$ cat config.mk
export PLATFORM = asap7
export DESIGN_NAME = multicycle_controlunit
export DESIGN_NICKNAME = d
export VERILOG_FILES = /design/src/rtl/mips_ctrl_pkg.sv /design/src/rtl/mips_ctrl_outdec.sv /design/src/rtl/multicycle_controlunit.sv
export SDC_FILE = /design/constraint.sdc
export NUM_CORES = 1
export LEC_CHECK = 0
export ABC_AREA = 1
export BUFFER_PORTS_ARGS = -buffer_cell BUFx2_ASAP7_75t_R
export CORE_UTILIZATION = 56
export CORNER = TC
export CTS_CLUSTER_SIZE = 10
export DETAILED_ROUTE_END_ITERATION = 6
export PLACE_DENSITY = 0.86
export SLEW_MARGIN = 20
export SYNTH_ARGS = -nofsm -noshare
export SYNTH_HDL_FRONTEND = slang
export SYNTH_HIERARCHICAL = 1
export SYNTH_MINIMUM_KEEP_SIZE = 0
export SYNTH_SLANG_ARGS = --single-unit
$ cat constraint.sdc
# times in ps, capacitances in fF
create_clock -name clk -period 317 [get_ports clk]
set_clock_uncertainty 5 [all_clocks]
set_input_delay 0 -clock clk [delete_from_list [all_inputs] [get_ports clk]]
set_output_delay 0 -clock clk [all_outputs]
set_load 1 [all_outputs]
$ cat src/rtl/mips_ctrl_pkg.sv
// rtl/mips_ctrl_pkg.sv - opcodes, state encoding, datapath select codes and control word for the multicycle MIPS control unit
package mips_ctrl_pkg;

    localparam logic [5:0] OP_RTYPE = 6'b000000;
    localparam logic [5:0] OP_LW    = 6'b100011;
    localparam logic [5:0] OP_SW    = 6'b101011;
    localparam logic [5:0] OP_BEQ   = 6'b000100;
    localparam logic [5:0] OP_J     = 6'b000010;
    localparam logic [5:0] OP_JAL   = 6'b000011;
    localparam logic [5:0] OP_ADDI  = 6'b001000;
    localparam logic [5:0] OP_ORI   = 6'b001101;

    typedef enum logic [3:0] {
        S_IDLE     = 4'd0,
        S_FETCH    = 4'd1,
        S_DECODE   = 4'd2,
        S_MEM_ADR  = 4'd3,
        S_MEM_RD   = 4'd4,
        S_MEM_WB   = 4'd5,
        S_MEM_WR   = 4'd6,
        S_R_EXEC   = 4'd7,
        S_ALU_WB   = 4'd8,
        S_BRANCH   = 4'd9,
        S_JUMP     = 4'd10,
        S_JAL      = 4'd11,
        S_IMM_EXEC = 4'd12,
        S_IMM_WB   = 4'd13
    } state_t;

    localparam logic [1:0] ALU_ADD   = 2'b00;
    localparam logic [1:0] ALU_SUB   = 2'b01;
    localparam logic [1:0] ALU_FUNCT = 2'b10;
    localparam logic [1:0] ALU_IMM   = 2'b11;

    localparam logic [1:0] PCSRC_ALU    = 2'b00;
    localparam logic [1:0] PCSRC_ALUOUT = 2'b01;
    localparam logic [1:0] PCSRC_JUMP   = 2'b10;

    localparam logic [1:0] SRCB_B     = 2'b00;
    localparam logic [1:0] SRCB_FOUR  = 2'b01;
    localparam logic [1:0] SRCB_IMM   = 2'b10;
    localparam logic [1:0] SRCB_IMMSH = 2'b11;

    localparam logic [1:0] REGDST_RT  = 2'b00;
    localparam logic [1:0] REGDST_RD  = 2'b01;
    localparam logic [1:0] REGDST_R31 = 2'b10;

    localparam logic [1:0] TOREG_ALUOUT = 2'b00;
    localparam logic [1:0] TOREG_MDR    = 2'b01;
    localparam logic [1:0] TOREG_PC     = 2'b10;

    typedef struct packed {
        logic       pc_write;
        logic       branch;
        logic [1:0] pc_src;
        logic       i_or_d;
        logic       mem_read;
        logic       mem_write;
        logic       ir_write;
        logic       reg_write;
        logic [1:0] reg_dst;
        logic [1:0] mem_toreg;
        logic       alu_src_a;
        logic [1:0] alu_src_b;
        logic [1:0] alu_op;
        logic       logic_ext;
        logic       instr_done;
        logic       illegal;
    } ctrl_t;

    // State that follows DECODE; S_FETCH marks an unknown or build-disabled opcode.
    function automatic state_t decode_next(input logic [5:0] op, input bit has_jal, input bit has_imm);
        state_t nxt;
        nxt = S_FETCH;
        case (op)
            OP_RTYPE:        nxt = S_R_EXEC;
            OP_LW, OP_SW:    nxt = S_MEM_ADR;
            OP_BEQ:          nxt = S_BRANCH;
            OP_J:            nxt = S_JUMP;
            OP_JAL:          nxt = has_jal ? S_JAL : S_FETCH;
            OP_ADDI, OP_ORI: nxt = has_imm ? S_IMM_EXEC : S_FETCH;
            default:         nxt = S_FETCH;
        endcase
        return nxt;
    endfunction

endpackage

$ cat src/rtl/mips_ctrl_outdec.sv
// rtl/mips_ctrl_outdec.sv - combinational state/opcode/mem_ready to control word decode
// Ports: state (current FSM state), opcode (IR[31:26]), mem_rdy (effective memory
// ready, already forced high when waits are disabled), ctrl (full control word).
module mips_ctrl_outdec
    import mips_ctrl_pkg::*;
#(
    parameter bit HAS_JAL = 1'b1,
    parameter bit HAS_IMM = 1'b1
) (
    input  state_t     state,
    input  logic [5:0] opcode,
    input  logic       mem_rdy,
    output ctrl_t      ctrl
);

    logic is_ori;
    assign is_ori = (opcode == OP_ORI);

    always_comb begin
        ctrl = '0;
        case (state)
            S_FETCH: begin
                ctrl.mem_read  = 1'b1;
                ctrl.alu_src_b = SRCB_FOUR;
                ctrl.alu_op    = ALU_ADD;
                // IR and PC+4 are only captured on the cycle memory delivers.
                ctrl.ir_write  = mem_rdy;
                ctrl.pc_write  = mem_rdy;
            end
            S_DECODE: begin
                // Speculative branch target into ALUOut.
                ctrl.alu_src_b = SRCB_IMMSH;
                ctrl.alu_op    = ALU_ADD;
                ctrl.illegal   = (decode_next(opcode, HAS_JAL, HAS_IMM) == S_FETCH);
            end
            S_MEM_ADR: begin
                ctrl.alu_src_a = 1'b1;
                ctrl.alu_src_b = SRCB_IMM;
                ctrl.alu_op    = ALU_ADD;
            end
            S_MEM_RD: begin
                ctrl.i_or_d   = 1'b1;
                ctrl.mem_read = 1'b1;
            end
            S_MEM_WB: begin
                ctrl.reg_dst    = REGDST_RT;
                ctrl.mem_toreg  = TOREG_MDR;
                ctrl.reg_write  = 1'b1;
                ctrl.instr_done = 1'b1;
            end
            S_MEM_WR: begin
                ctrl.i_or_d     = 1'b1;
                ctrl.mem_write  = 1'b1;
                ctrl.instr_done = mem_rdy;
            end
            S_R_EXEC: begin
                ctrl.alu_src_a = 1'b1;
                ctrl.alu_src_b = SRCB_B;
                ctrl.alu_op    = ALU_FUNCT;
            end
            S_ALU_WB: begin
                ctrl.reg_dst    = REGDST_RD;
                ctrl.reg_write  = 1'b1;
                ctrl.instr_done = 1'b1;
            end
            S_BRANCH: begin
                ctrl.alu_src_a  = 1'b1;
                ctrl.alu_op     = ALU_SUB;
                ctrl.pc_src     = PCSRC_ALUOUT;
                ctrl.branch     = 1'b1;
                ctrl.instr_done = 1'b1;
            end
            S_JUMP: begin
                ctrl.pc_src     = PCSRC_JUMP;
                ctrl.pc_write   = 1'b1;
                ctrl.instr_done = 1'b1;
            end
            S_JAL: begin
                // r31 gets the PC already advanced in FETCH, written on the same edge as the jump.
                ctrl.pc_src     = PCSRC_JUMP;
                ctrl.pc_write   = 1'b1;
                ctrl.reg_write  = 1'b1;
                ctrl.reg_dst    = REGDST_R31;
                ctrl.mem_toreg  = TOREG_PC;
                ctrl.instr_done = 1'b1;
            end
            S_IMM_EXEC: begin
                ctrl.alu_src_a = 1'b1;
                ctrl.alu_src_b = SRCB_IMM;
                ctrl.alu_op    = ALU_IMM;
                ctrl.logic_ext = is_ori;
            end
            S_IMM_WB: begin
                ctrl.reg_dst    = REGDST_RT;
                ctrl.reg_write  = 1'b1;
                ctrl.logic_ext  = is_ori;
                ctrl.instr_done = 1'b1;
            end
            default: ;
        endcase
    end

endmodule

$ cat src/rtl/multicycle_controlunit.sv
// rtl/multicycle_controlunit.sv - multicycle MIPS main control FSM with memory-ready wait
// Ports: clk, reset (async active-high), opcode (IR[31:26]), mem_ready (memory access
// completes this cycle); outputs are the datapath control strobes/selects, instr_done
// and illegal pulses, and the current state for debug. logic_ext selects zero-extension
// of the immediate (ori).
module multicycle_controlunit
    import mips_ctrl_pkg::*;
#(
    parameter bit MEM_WAIT = 1'b1,
    parameter bit HAS_JAL  = 1'b1,
    parameter bit HAS_IMM  = 1'b1
) (
    input  logic       clk,
    input  logic       reset,
    input  logic [5:0] opcode,
    input  logic       mem_ready,
    output logic       pc_write,
    output logic       branch,
    output logic [1:0] pc_src,
    output logic       i_or_d,
    output logic       mem_read,
    output logic       mem_write,
    output logic       ir_write,
    output logic       reg_write,
    output logic [1:0] reg_dst,
    output logic [1:0] mem_toreg,
    output logic       alu_src_a,
    output logic [1:0] alu_src_b,
    output logic [1:0] alu_op,
    output logic       logic_ext,
    output logic       instr_done,
    output logic       illegal,
    output logic [3:0] state
);

    state_t state_q;
    state_t state_d;
    logic   mem_rdy;
    ctrl_t  ctrl;

    assign mem_rdy = MEM_WAIT ? mem_ready : 1'b1;

    always_ff @(posedge clk or posedge reset) begin
        if (reset) begin
            state_q <= S_IDLE;
        end else begin
            state_q <= state_d;
        end
    end

    always_comb begin
        state_d = state_q;
        case (state_q)
            S_IDLE:     state_d = S_FETCH;
            S_FETCH:    if (mem_rdy) state_d = S_DECODE;
            S_DECODE:   state_d = decode_next(opcode, HAS_JAL, HAS_IMM);
            // Only lw and sw reach MEM_ADR.
            S_MEM_ADR:  state_d = (opcode == OP_SW) ? S_MEM_WR : S_MEM_RD;
            S_MEM_RD:   if (mem_rdy) state_d = S_MEM_WB;
            S_MEM_WR:   if (mem_rdy) state_d = S_FETCH;
            S_R_EXEC:   state_d = S_ALU_WB;
            S_IMM_EXEC: state_d = S_IMM_WB;
            S_MEM_WB, S_ALU_WB, S_BRANCH, S_JUMP, S_JAL, S_IMM_WB: state_d = S_FETCH;
            default:    state_d = S_IDLE;
        endcase
    end

    mips_ctrl_outdec #(
        .HAS_JAL (HAS_JAL),
        .HAS_IMM (HAS_IMM)
    ) u_outdec (
        .state   (state_q),
        .opcode  (opcode),
        .mem_rdy (mem_rdy),
        .ctrl    (ctrl)
    );

    assign pc_write   = ctrl.pc_write;
    assign branch     = ctrl.branch;
    assign pc_src     = ctrl.pc_src;
    assign i_or_d     = ctrl.i_or_d;
    assign mem_read   = ctrl.mem_read;
    assign mem_write  = ctrl.mem_write;
    assign ir_write   = ctrl.ir_write;
    assign reg_write  = ctrl.reg_write;
    assign reg_dst    = ctrl.reg_dst;
    assign mem_toreg  = ctrl.mem_toreg;
    assign alu_src_a  = ctrl.alu_src_a;
    assign alu_src_b  = ctrl.alu_src_b;
    assign alu_op     = ctrl.alu_op;
    assign logic_ext  = ctrl.logic_ext;
    assign instr_done = ctrl.instr_done;
    assign illegal    = ctrl.illegal;
    assign state      = state_q;

endmodule

=== Word level (Yosys, flattened, before mapping) ===
Index checks and enable logic that the tools add are counted.
Widths: inputs -> output; s select.

* Register bits: 4
* Bits of input ports: 9
* Output and inout port bits: 25
* Logic and storage cells: 61

* Eq/ne operators: 24
* Muxes and demuxes: 22
* Reductions and logical operators: 14

{| class="wikitable"
|+ Operators by type and width
! cell !! number
|-
| $pmux 4 s8 || 1
|-
| $eq 4x4->1 const B || 6
|-
| $pmux 4 s6 || 1
|-
| $eq 4x3->1 const B || 4
|-
| $mux 4 || 4
|-
| $reduce_or 2->1 || 8
|-
| $eq 6x2->1 const B || 2
|-
| $eq 6x4->1 const B || 2
|-
| $eq 6x6->1 const B || 2
|-
| $pmux 2 s3 || 2
|-
| $pmux 3 s3 || 1
|-
| $eq 4x1->1 const B || 2
|-
| $eq 4x2->1 const B || 2
|-
| $mux 1 || 8
|-
| $pmux 2 s2 || 2
|-
| $reduce_or 7->1 || 1
|-
| $eq 6x3->1 const B || 1
|-
| $logic_not 6->1 || 1
|-
| $ne 2x2->1 const B || 3
|-
| $reduce_or 6->1 || 1
|-
| $logic_not 4->1 || 1
|-
| $pmux 1 s2 || 2
|-
| $reduce_or 4->1 || 1
|-
| $reduce_and 3->1 || 1
|-
| $mux 2 || 1
|}

=== Logic depth before layout (Yosys ltp) ===
Gate-level depths: netlist of the first run.

* Depth in word-level cells: 6
* Depth in mapped cells: 8
* Mapped depth without buffers: 7

=== Hierarchy ===
The synthesis of the first run kept the hierarchy.

{| class="wikitable"
|+ Modules (own cells, without submodules)
! module !! instances !! cells an instance !! area each (µm²) !! seq. area each (µm²)
|-
| multicycle_controlunit || 1 || 68 || 7.509 || 1.516
|-
| mips_ctrl_outdec || 1 || 64 || 5.686 || 0.000
|}

=== Worst setup path after synthesis of the first run ===
OpenSTA, ideal clock, no wires.

* Path type: flip-flop to output port
* From: register state_q[2] (netlist: state[2])
* To: output port branch
* Arrival: 231.5 ps
* Data required time: 312.0 ps
* Setup slack: 80.5 ps
* Stages on the path, launching flop included: 9
* Path buffers: 2
* Path through: DFFASRHQNx1 BUFx6f INVx1 INVx2 NAND2x2 INVx1 NAND2x1 INVx1 BUFx2

* Longest elaborated chain between the ends: 2

{| class="wikitable"
|+ RTL lines
! what !! RTL line !! source
|-
| start, declared || multicycle_controlunit.sv:36 || <nowiki>state_t state_q;</nowiki>
|-
| start signal, assigned || multicycle_controlunit.sv:47 || <nowiki>state_q <= state_d;</nowiki>
|-
| $eq 4x4->1 || mips_ctrl_outdec.sv:21 || <nowiki>case (state)</nowiki>
|-
| $mux 1 || mips_ctrl_outdec.sv:21 ||
|-
| end, declared || multicycle_controlunit.sv:18 || <nowiki>output logic branch,</nowiki>
|}

Every way passes these cells.

=== Final worst setup path of the first run ===
* From: register state_q[1] (netlist: state[1])
* To: output port instr_done

* Longest elaborated chain between the ends: 3
* Elaborated cells between the ends (all ways): 9
* Those cells by class: 7 x eq/ne; 1 x mux; 1 x reduce/logical

{| class="wikitable"
|+ RTL lines
! what !! RTL line !! source
|-
| $eq 4x3->1 or $eq 4x4->1 (tied branches) || mips_ctrl_outdec.sv:21 ||
|-
| $reduce_or 6->1 (no line) || -- ||
|-
| $pmux 1 s2 * || mips_ctrl_outdec.sv:21 ||
|-
| end, declared || multicycle_controlunit.sv:31 || <nowiki>output logic instr_done,</nowiki>
|}

Mark *: on every way between the ends. The rest lies on a longest branch, timed or not.

==> results.toml, run 1 <==
[status]
outcome = "completed"

[setup_path]
crit_arrival_ps = 284
critPathLaunchType = "register"
cp_cell_sequence = "INVx2 > NOR2x1 > NAND2x1 > AND2x2 > OAI21x1 > BUFx2"
timing.rr.end = "state[2]"
path_max_fanout = 14
startpoint = "state[1]"
r2r_slack_ps = 60
reg2reg_depth = 5
critPathRequiredTime_ps = 312
max_stage_delay_ps = 76
cp_slowest_cell = "DFFASRHQNx1"
worstSetupPathType = "register to output port"
end_kind = "output port"
worstReg2RegStart = "state[1]"

[routing]
wl_m2_um = 90
drc = 0
drt_pass1_iterations = 2
m4_length_um = 21
final_antenna_net_count = 0
vias_per_cell = 5.56
wl_m3_um = 145
drt_iter0_markers = 2
vias = 1140
routed_wl_um = 271
wire_per_inst_um = 1.32

[power]
vdd_drop_max_uv = 5720
cellLeakagePower_nw = 13.1
finalPower_w = 0.000272
powerDensity_nw_per_um2 = 16200

[die]
die_area_um2 = 47.0
fp-row-count = 17
die_w_um = 6.85
start_util_pct = 59.8
core_area_um2 = 22.1
io_pins = 34
fp.dieH_um = 6.85

[clock_network]
post-cts-setup-buffers = 0
clockBufferDepth = 2
cts.sinks = 4
cts_buffers = 3
clock-root-buffer = "BUFx2"
cts_tree = "built"
clk_latency_ps = 35
clkTransAtPathRegs_ps = 11
h-tree-depth = 1

[finish]
final_nets = 182
syn2layout_area_growth_pct = 27.4
diodes = 0
num-fill-cells = 126
most-common-layout-cells = "BUFx2 (39), NOR2x1 (25), INVx1 (21), NAND2x1 (15), OAI21x1 (13)"
largest_reg_flops = 4
drive_gt1_share_pct = 34.5
final_common_cell = "BUFx2"

[global_route]
grt.busiest_layer = "M3"
grt_pass1_wl_um = 484
grt_max_degree = 15
grt_pass1_vias = 1148
gr-total-overflow = 0
use_m2_pct = 14.2
m4_usage_pct = 1.89
grtUsageTotal_pct = 7.66
gr-usage-m3_pct = 17.3

[min_path]
min_path_type = "input pin to async pin"

[yosys]
avgSynthCellArea_um2 = 0.100
synthCells = 132
seq_area_frac_synth_pct = 11.5
yosys_warnings = 33
ys_types = 22
ys_ff_latch = 4
synthAdderAreaFrac_pct = 0
synth_simple_gate_area_share_pct = 54.1
synth_comb_area_leader = "simple AND/OR/NAND/NOR gates"
synth_xor_area_share_pct = 1.22
synth_compound_area_share_pct = 19.2
netlist_area_um2 = 13.2

[sta]
rsz0062_at_grt = "no"
fmax_mhz = 3460
period_needed_ps = 289
hold_viol = 0
relSlewSlack_pct = 70.0
worstMarginPinSlew_ps = 96.1
final.setup.tns_ps = 0
fin_crit_sh_pct = 91.2
setup_viol = 0
finalMaxSlewViolations = 0

[run]
cap_violations = 0

[placement]
port_buffers = 33
place.gp.congestion = 0.490
hpwl_um = 237
-- routing by layer --
metal | part of all wire (%) | vias to the layer above
M1 | - | 483
M2 | 33 | 566
M3 | 54 | 69
M4 | 7.7 | 22
M5 | 4.8 | 0
M6 | 0 | 0
M7 | 0 | -
-- cell type report --
cell class / count / area [um2] / area share, %
multi-input cells: 95 / 9.84 / 58.5
clock buffers: 3 / 0.219 / 1.30
well taps: 34 / 0.991 / 5.90
tie cells: 4 / 0.175 / 1.04
flip-flops and latches: 4 / 1.52 / 9.02
inverters: 27 / 1.27 / 7.55
repair buffers: 38 / 2.80 / 16.7
-- logic make-up after synthesis --
logic type,after synthesis
AOI/OAI and AO/OA,23
xor gates and xnor gates,1
buffers and inverters,32
DFF,4
other,1
and+or+nand+nor,71
-- what timing repair did --
item | CTS | global route
hold buffers | 3 | 0
setup endpoints to repair | 0 | 0
hold endpoints to repair | 4 | 0
gates resized for setup | 0 | 0
-- synthesized netlist by cell type --
cell | count | area share (%)
OR3x2 | 1 | 0.77
OR3x1 | 3 | 2.0
BUFx2 | 2 | 1.1
XOR2x2 | 1 | 1.2
DFFASRHQNx1 | 4 | 11
NAND2x1 | 15 | 9.9
AND2x2 | 6 | 4.0
AND4x1 | 2 | 1.5
NOR2x2 | 2 | 2.2
INVx2 | 6 | 2.7
BUFx6f | 2 | 2.2
AND3x1 | 6 | 4.0
NAND2x2 | 2 | 2.2
NAND3x1 | 8 | 9.7
NOR3x1 | 1 | 1.2
BUFx3 | 1 | 0.66
NOR2x1 | 25 | 17
AOI21x1 | 5 | 4.4
INVx1 | 21 | 7.0
AO21x1 | 5 | 3.3
OAI21x1 | 13 | 11
TIEHIx1 | 1 | 0.33
-- worst max-delay path: cells and delay by family (launching register included) --
| family | cells | cell delay (ps) |
|---|---|---|
| flip-flops | 1 | 75 |
| AO/OA/AOI/OAI | 1 | 10 |
| AND/OR/NAND/NOR | 3 | 93 |
| buffers and inverters | 2 | 66 |
-- how the worst max path moves through the flow --
stage | cells after the start | slack (ps) | end
after CTS | 6 | 31 | instr_done
after global placement | 5 | 72 | state[2]
after floorplan | 8 | 81 | branch
final | 6 | 28 | instr_done
after global routing | 6 | 16 | instr_done
after detailed placement | 5 | 62 | state[1]
-- where the power goes --
group,internal (W),switching (W),leakage (nW)
Combinational,0.0000904,0.000135,12.2
Clock,0.00000951,0.00000622,0.205
Sequential,0.0000241,0.00000688,0.668
-- through the flow --
| stage | setup WS, ps | cell area [um2] | util, % | hold WS, ps | cells |
|---|---|---|---|---|---|
| after floorplan | 80.5 | 13.3 | - | -17.5 | 135 |
| after global placement | 71.7 | 16.4 | 74.2 | 0.512 | 199 |
| after detailed placement | 62.4 | 16.4 | 74.2 | 1.34 | 199 |
| after CTS | 30.7 | 16.8 | 76.2 | 9.07 | 205 |
| after global routing | 16.1 | 16.8 | 76.2 | 11.5 | 205 |
| final | 28.0 | 16.8 | 76.2 | 10.0 | 205 |
Power figures use the tool's default switching activity.
==> inputs of run 2 (changes only) <==
--- a/config.mk
+++ b/config.mk
@@ -9,3 +9,3 @@
 export BUFFER_PORTS_ARGS = -buffer_cell BUFx2_ASAP7_75t_R
-export CORE_UTILIZATION = 56
+export CORE_UTILIZATION = 52
 export CORNER = TC
@@ -13,3 +13,3 @@
 export DETAILED_ROUTE_END_ITERATION = 6
-export PLACE_DENSITY = 0.86
+export PLACE_DENSITY = 0.81
 export SLEW_MARGIN = 20
==> constraint.sdc (replaced) <==
# times in ps, capacitances in fF
create_clock -name clk -period 320 [get_ports clk]
set_clock_uncertainty 5 [all_clocks]
set_input_delay 16 -clock clk [delete_from_list [all_inputs] [get_ports clk]]
set_output_delay 16 -clock clk [all_outputs]
set_load 1 [all_outputs]
==> run 2 against run 1 <==
Compared with the run above:
- worst hold slack better by 4.3 ps
- sequential power fell by 1%
- cell area rose by 0.43%
- clock power down 4%
- flip-flop and latch count did not move
- wire length is 6.3% lower
- utilization decreased by 6.3 points
- total power down 1.0%
- highest routed layer unchanged
- via count down 1.2%
- first-iteration DRC count rose to 6.5 times the previous value
- largest cell class unchanged
==> results.toml, run 2 (same netlist as run 1, synthesis figures left out) <==
[routing]
drt_pass1_iterations = 2
routed_wl_um = 254
vias = 1126
vias_per_cell = 5.44
drt_iter0_markers = 13
wire_per_inst_um = 1.23
drc = 0
wl_m3_um = 135
m4_length_um = 20
final_antenna_net_count = 0
wl_m2_um = 88

[power]
combPwrFrac_pct = 83.0
powerDensity_nw_per_um2 = 15900
power_switching_w = 0.000144
switching_share_pct = 53.6
cellLeakagePower_nw = 13.1
clkPwrFrac_pct = 5.6
vdd_drop_max_uv = 5670
pwr-share-seq_pct = 11.4
finalPower_w = 0.000269
p_int_w = 0.000125

[global_route]
gr-total-overflow = 0
grt_pass1_wl_um = 433
grtUsageTotal_pct = 6.46
grt_max_degree = 15
grt_pass1_vias = 1068

[clock_network]
cts.sinks = 4
h-tree-depth = 1
clock-root-buffer = "BUFx2"
cts_tree = "built"
clkTransAtPathRegs_ps = 9
post-cts-setup-buffers = 0
clockBufferDepth = 2
cts_buffers = 3
clk_latency_ps = 34

[setup_path]
worstSetupPathType = "register to output port"
critPathBufInv = 2
path_max_fanout = 14
max_stage_delay_ps = 74
critPathRequiredTime_ps = 299
cp_cell_sequence = "INVx2 > NOR2x1 > NAND2x1 > AND2x2 > OAI21x1 > BUFx2"
crit_arrival_ps = 274
path_delay_family = "simple AND/OR/NAND/NOR gates"
end_kind = "output port"
critPathLaunchType = "register"
cp_slowest_cell = "DFFASRHQNx1"

[die]
core_area_um2 = 24.1
fp.dieH_um = 7.04
die_area_um2 = 49.5
start_util_pct = 54.7
die_w_um = 7.04
io_pins = 34
fp-row-count = 18

[sta]
hold_ws_ps = 14.3
relSlewSlack_pct = 78.4
fin_crit_sh_pct = 92.2
rsz0062_at_grt = "no"
worstMarginPinSlew_ps = 69.0
final.setup.tns_ps = 0
period_needed_ps = 295
finalMaxSlewViolations = 0
hold_viol = 0
fmax_mhz = 3390
setup_viol = 0

[min_path]
min_path_type = "input pin to async pin"

[status]
outcome = "completed"

[finish]
diodes = 0
syn2layout_area_growth_pct = 28.0
final_common_cell = "BUFx2"
most-common-layout-cells = "BUFx2 (38), NOR2x1 (25), INVx1 (21), NAND2x1 (15), OAI21x1 (13)"
drive_gt1_share_pct = 34.5
num-fill-cells = 158
final_nets = 182
largest_reg_flops = 4
stdcell_area_um2 = 16.9

[placement]
hpwl_um = 231
placed_area_um2 = 16.5
port_buffers = 33
place.gp.congestion = 0.479

[run]
cap_violations = 0
[run 2: final timing paths]
path	start	endpoint	slack [ps]	cells past startpoint
hold / removal	reset	state[2]	14	4
max in group asynchronous	reset	state[1]	282	4
setup reg to reg	state[1]	state[2]	66	5
hold reg to reg	state[1]	state[2]	88	3
min in group clk	mem_ready	state[0]	29	5
setup / recovery	state[1]	instr_done	25	6
[run 2: through the flow]
stage          setup WS, ps  utilization, %  instances
2_1_floorplan          67.5               -        135
4_1_cts                24.5            69.9        207
5_1_grt                13.5            69.9        207
6_report               25.0            69.9        207
3_5_place_dp           61.4            68.4        202
3_3_place_gp           65.4            68.4        202
[run 2: what timing repair did]
action,4_1_cts,5_1_grt
endpoints found under the hold margin,4,0
resized for setup,0,0
hold buffers,2,0
setup endpoints to repair,0,0
[run 2: area by class of cell]
| cell class | count | area (um2) | share of cell area (%) |
|---|---|---|---|
| flip-flops and latches | 4 | 1.52 | 8.98 |
| tie cells | 4 | 0.175 | 1.04 |
| clock buffers | 3 | 0.219 | 1.30 |
| well taps | 36 | 1.05 | 6.22 |
| repair buffers | 38 | 2.81 | 16.7 |
| inverters | 27 | 1.27 | 7.51 |
| multi-input cells | 95 | 9.84 | 58.3 |
[run 2: metal layers]
layer	up-vias	global-route usage [%]	part of all wire (%)
M5	0	1.45	3.5
M1	483	-	-
M7	-	0	0
M3	57	14.8	53
M6	0	0	0
M2	565	13.0	35
M4	21	1.92	7.9
[run 2: power groups by stage]
stage / Sequential, W / Combinational, W / Clock, W
6_report: 0.0000306 / 0.000223 / 0.0000150
5_1_grt: 0.0000312 / 0.000236 / 0.0000160
4_1_cts: 0.0000306 / 0.000226 / 0.0000151
3_5_place_dp: 0.0000308 / 0.000225 / 0
3_3_place_gp: 0.0000306 / 0.000223 / 0
2_1_floorplan: 0.0000297 / 0.000177 / 0
[run 2: worst reg2reg max path: cells and delay by family, from the launching register on]
kind / cells / stage delay, ps
compound gates: 2 / 53
buf+inv: 1 / 44
flops: 1 / 74
simple gates: 2 / 56
==> inputs of run 3 (changes only) <==
- ABC_AREA: 1 -> default
- CORE_UTILIZATION: 52 -> 45
- PLACE_DENSITY: 0.81 -> 0.76
- clock period: 320 -> 240 ps (I/O delays scaled with it)
==> run 3 against run 2 <==
Compared with the run above:
- the run now ends with setup timing unresolved
- total power rose by 32%
- cell area rose by 0.26%
- non-clock buffer count grew 18
- sequential power increased by 12%
- die area fell by 1.3%
- critical path depth increased by 1
- area after synthesis shrank 15%
- setup slack worse by 29 ps
- global-route usage up 0.57 points
- first-iteration DRC count grew 46%
- final cell count fell by 4.8%
- critical path type is now register to register
- critical endpoint is now state[0]
==> results.toml, run 3 <==
[yosys]
synth_area_leaders = "DFFASRHQNx1 (14%), AND3x1 (10%), AO21x1 (9.4%)"
netlist_area_um2 = 11.2
seq_area_frac_synth_pct = 13.5
ys.flop_type = "DFFASRHQNx1"
yosys-top-cells-count = "AND3x1 (13), AO21x1 (12), INVx1 (12)"
avgSynthCellArea_um2 = 0.105
yosys_warnings = 33
synthCells = 107
ys_types = 34
synth_top_cell_by_area = "DFFASRHQNx1"
ys_ff_latch = 4
yosysTopAreaCellShare_pct = 13.5
yosysMostFrequentCell = "AND3x1"
async_flop_share_pct = 100

[sta]
period_needed_ps = 244
relSlewSlack_pct = 84.5
final.setup.tns_ps = -7.89
setup_ws_ps = -4.17
fin_crit_sh_pct = 102
finalMaxSlewViolations = 0
hold_ws_ps = 11.4
worstMarginPinSlew_ps = 49.7
fmax_mhz = 4100
hold_viol = 0
rsz0062_at_grt = "yes"
setup_viol = 5

[finish]
utilization_pct = 70.9
stdcell_area_um2 = 16.9
most-common-layout-cells = "BUFx2 (33), BUFx3 (19), AND3x1 (13), AO21x1 (12), INVx1 (8)"
final_nets = 172
diodes = 0
syn2layout_area_growth_pct = 51.0
final_common_cell = "BUFx2"
drive_gt1_share_pct = 57.8
largest_reg_flops = 4

[setup_path]
cp_cell_sequence = "INVx5 > BUFx6f > BUFx6f > AO32x1 > AO21x1 > AO32x1 > AOI22x1"
critPathLaunchType = "register"
max_stage_delay_ps = 72
worstSetupPathType = "register to register"
path_max_fanout = 4
end_kind = "register"
crit_arrival_ps = 255
cp_slowest_cell = "DFFASRHQNx1"
path_delay_family = "compound AO/OA/AOI/OAI gates"
critPathBufInv = 3
critPathRequiredTime_ps = 251

[global_route]
grt_pass1_vias = 1098
gr-total-overflow = 0
grt_pass1_wl_um = 465
grt_max_degree = 10
grtUsageTotal_pct = 7.03

[placement]
port_buffers = 33
hpwl_um = 222
placed_area_um2 = 15.1
place.gp.congestion = 0.481

[min_path]
min_path_type = "input pin to async pin"

[clock_network]
h-tree-depth = 1
clockBufferDepth = 2
clk_latency_ps = 34
cts_buffers = 3
clkTransAtPathRegs_ps = 10
cts_tree = "built"
clock-root-buffer = "BUFx2"
cts.sinks = 4

[routing]
drc = 0
wire_per_inst_um = 1.45
routed_wl_um = 286
drt_iter0_markers = 19
vias = 1176
final_antenna_net_count = 0
drt_pass1_iterations = 4
vias_per_cell = 5.97

[die]
fp-row-count = 18
die_w_um = 6.99
core_area_um2 = 23.9
fp.dieH_um = 6.99
start_util_pct = 46.9
die_area_um2 = 48.9
io_pins = 34

[power]
powerDensity_nw_per_um2 = 21000
cellLeakagePower_nw = 16.9
vdd_drop_max_uv = 9470

[status]
outcome = "finished, violations left"
violations = "setup timing"

[run]
cap_violations = 0
[run 3: cell type report]
class	count	area, um2
Clock buffer	3	0.219
Fill cell	144	6.95
Inverter	16	0.860
Multi-Input combinational cell	78	8.24
Sequential cell	4	1.52
Tap cell	36	1.05
Tie cell	4	0.175
Timing Repair Buffer	56	4.87
[run 3: final timing paths]
| kind | startpoint | to | slack [ps] | cells past startpoint |
|---|---|---|---|---|
| worst max-delay path | state[0] | state[0] | -4 | 7 |
| worst max register to register | state[0] | state[0] | -4 | 7 |
| worst min-delay path | reset | state[3] | 11 | 4 |
| worst min register to register | state[3] | state[0] | 82 | 2 |
| max in group asynchronous | reset | state[1] | 206 | 4 |
| min in group clk | opcode[4] | state[2] | 33 | 4 |
[run 3: stage by stage]
step           power, W  instances  setup WS [ps]
3_3_place_gp   0.000277        183           22.6
2_1_floorplan  0.000207        110           3.80
3_5_place_dp   0.000280        183           20.6
5_1_grt        0.000370        197          -9.84
4_1_cts        0.000335        194          -3.09
6_report       0.000356        197          -4.17
[run 3: routing by layer]
layer | track usage (%) | vias up | wire (um)
M1 | - | 482 | -
M2 | 14.9 | 591 | 96
M3 | 14.8 | 85 | 148
M4 | 2.11 | 18 | 28
M5 | 2.33 | 0 | 13
M6 | 0 | 0 | 0
M7 | 0 | - | 0
[run 3: cell families (layout without fill, tap and decap cells)]
family,count (synthesis),in the layout,share of synthesized area [%]
AO/OA/AOI/OAI,29,29,27.8
flip-flops,4,4,13.5
buffers and inverters,24,75,14.2
AND/OR/NAND/NOR,46,46,39.8
XOR/XNOR,3,3,4.29
other,1,4,0.390
[run 3: report_power, final]
part,total (W),internal [W],switching (W)
combinational,0.000301,0.000171,0.000131
clock,0.0000204,0.0000126,0.00000786
sequential,0.0000342,0.0000272,0.00000701
[run 3: what timing repair did]
item                                    CTS  global route
hold buffers                              2             0
endpoints found under the hold margin     4             0
setup buffers                             6             3
resized for setup                        11            12
endpoints found under the setup margin    8            11
pin swaps                                 1            10
[run 3: tightest hold or removal path, delay by kind of cell]
kind     cells  cell delay (ps)
buf+inv      4               66
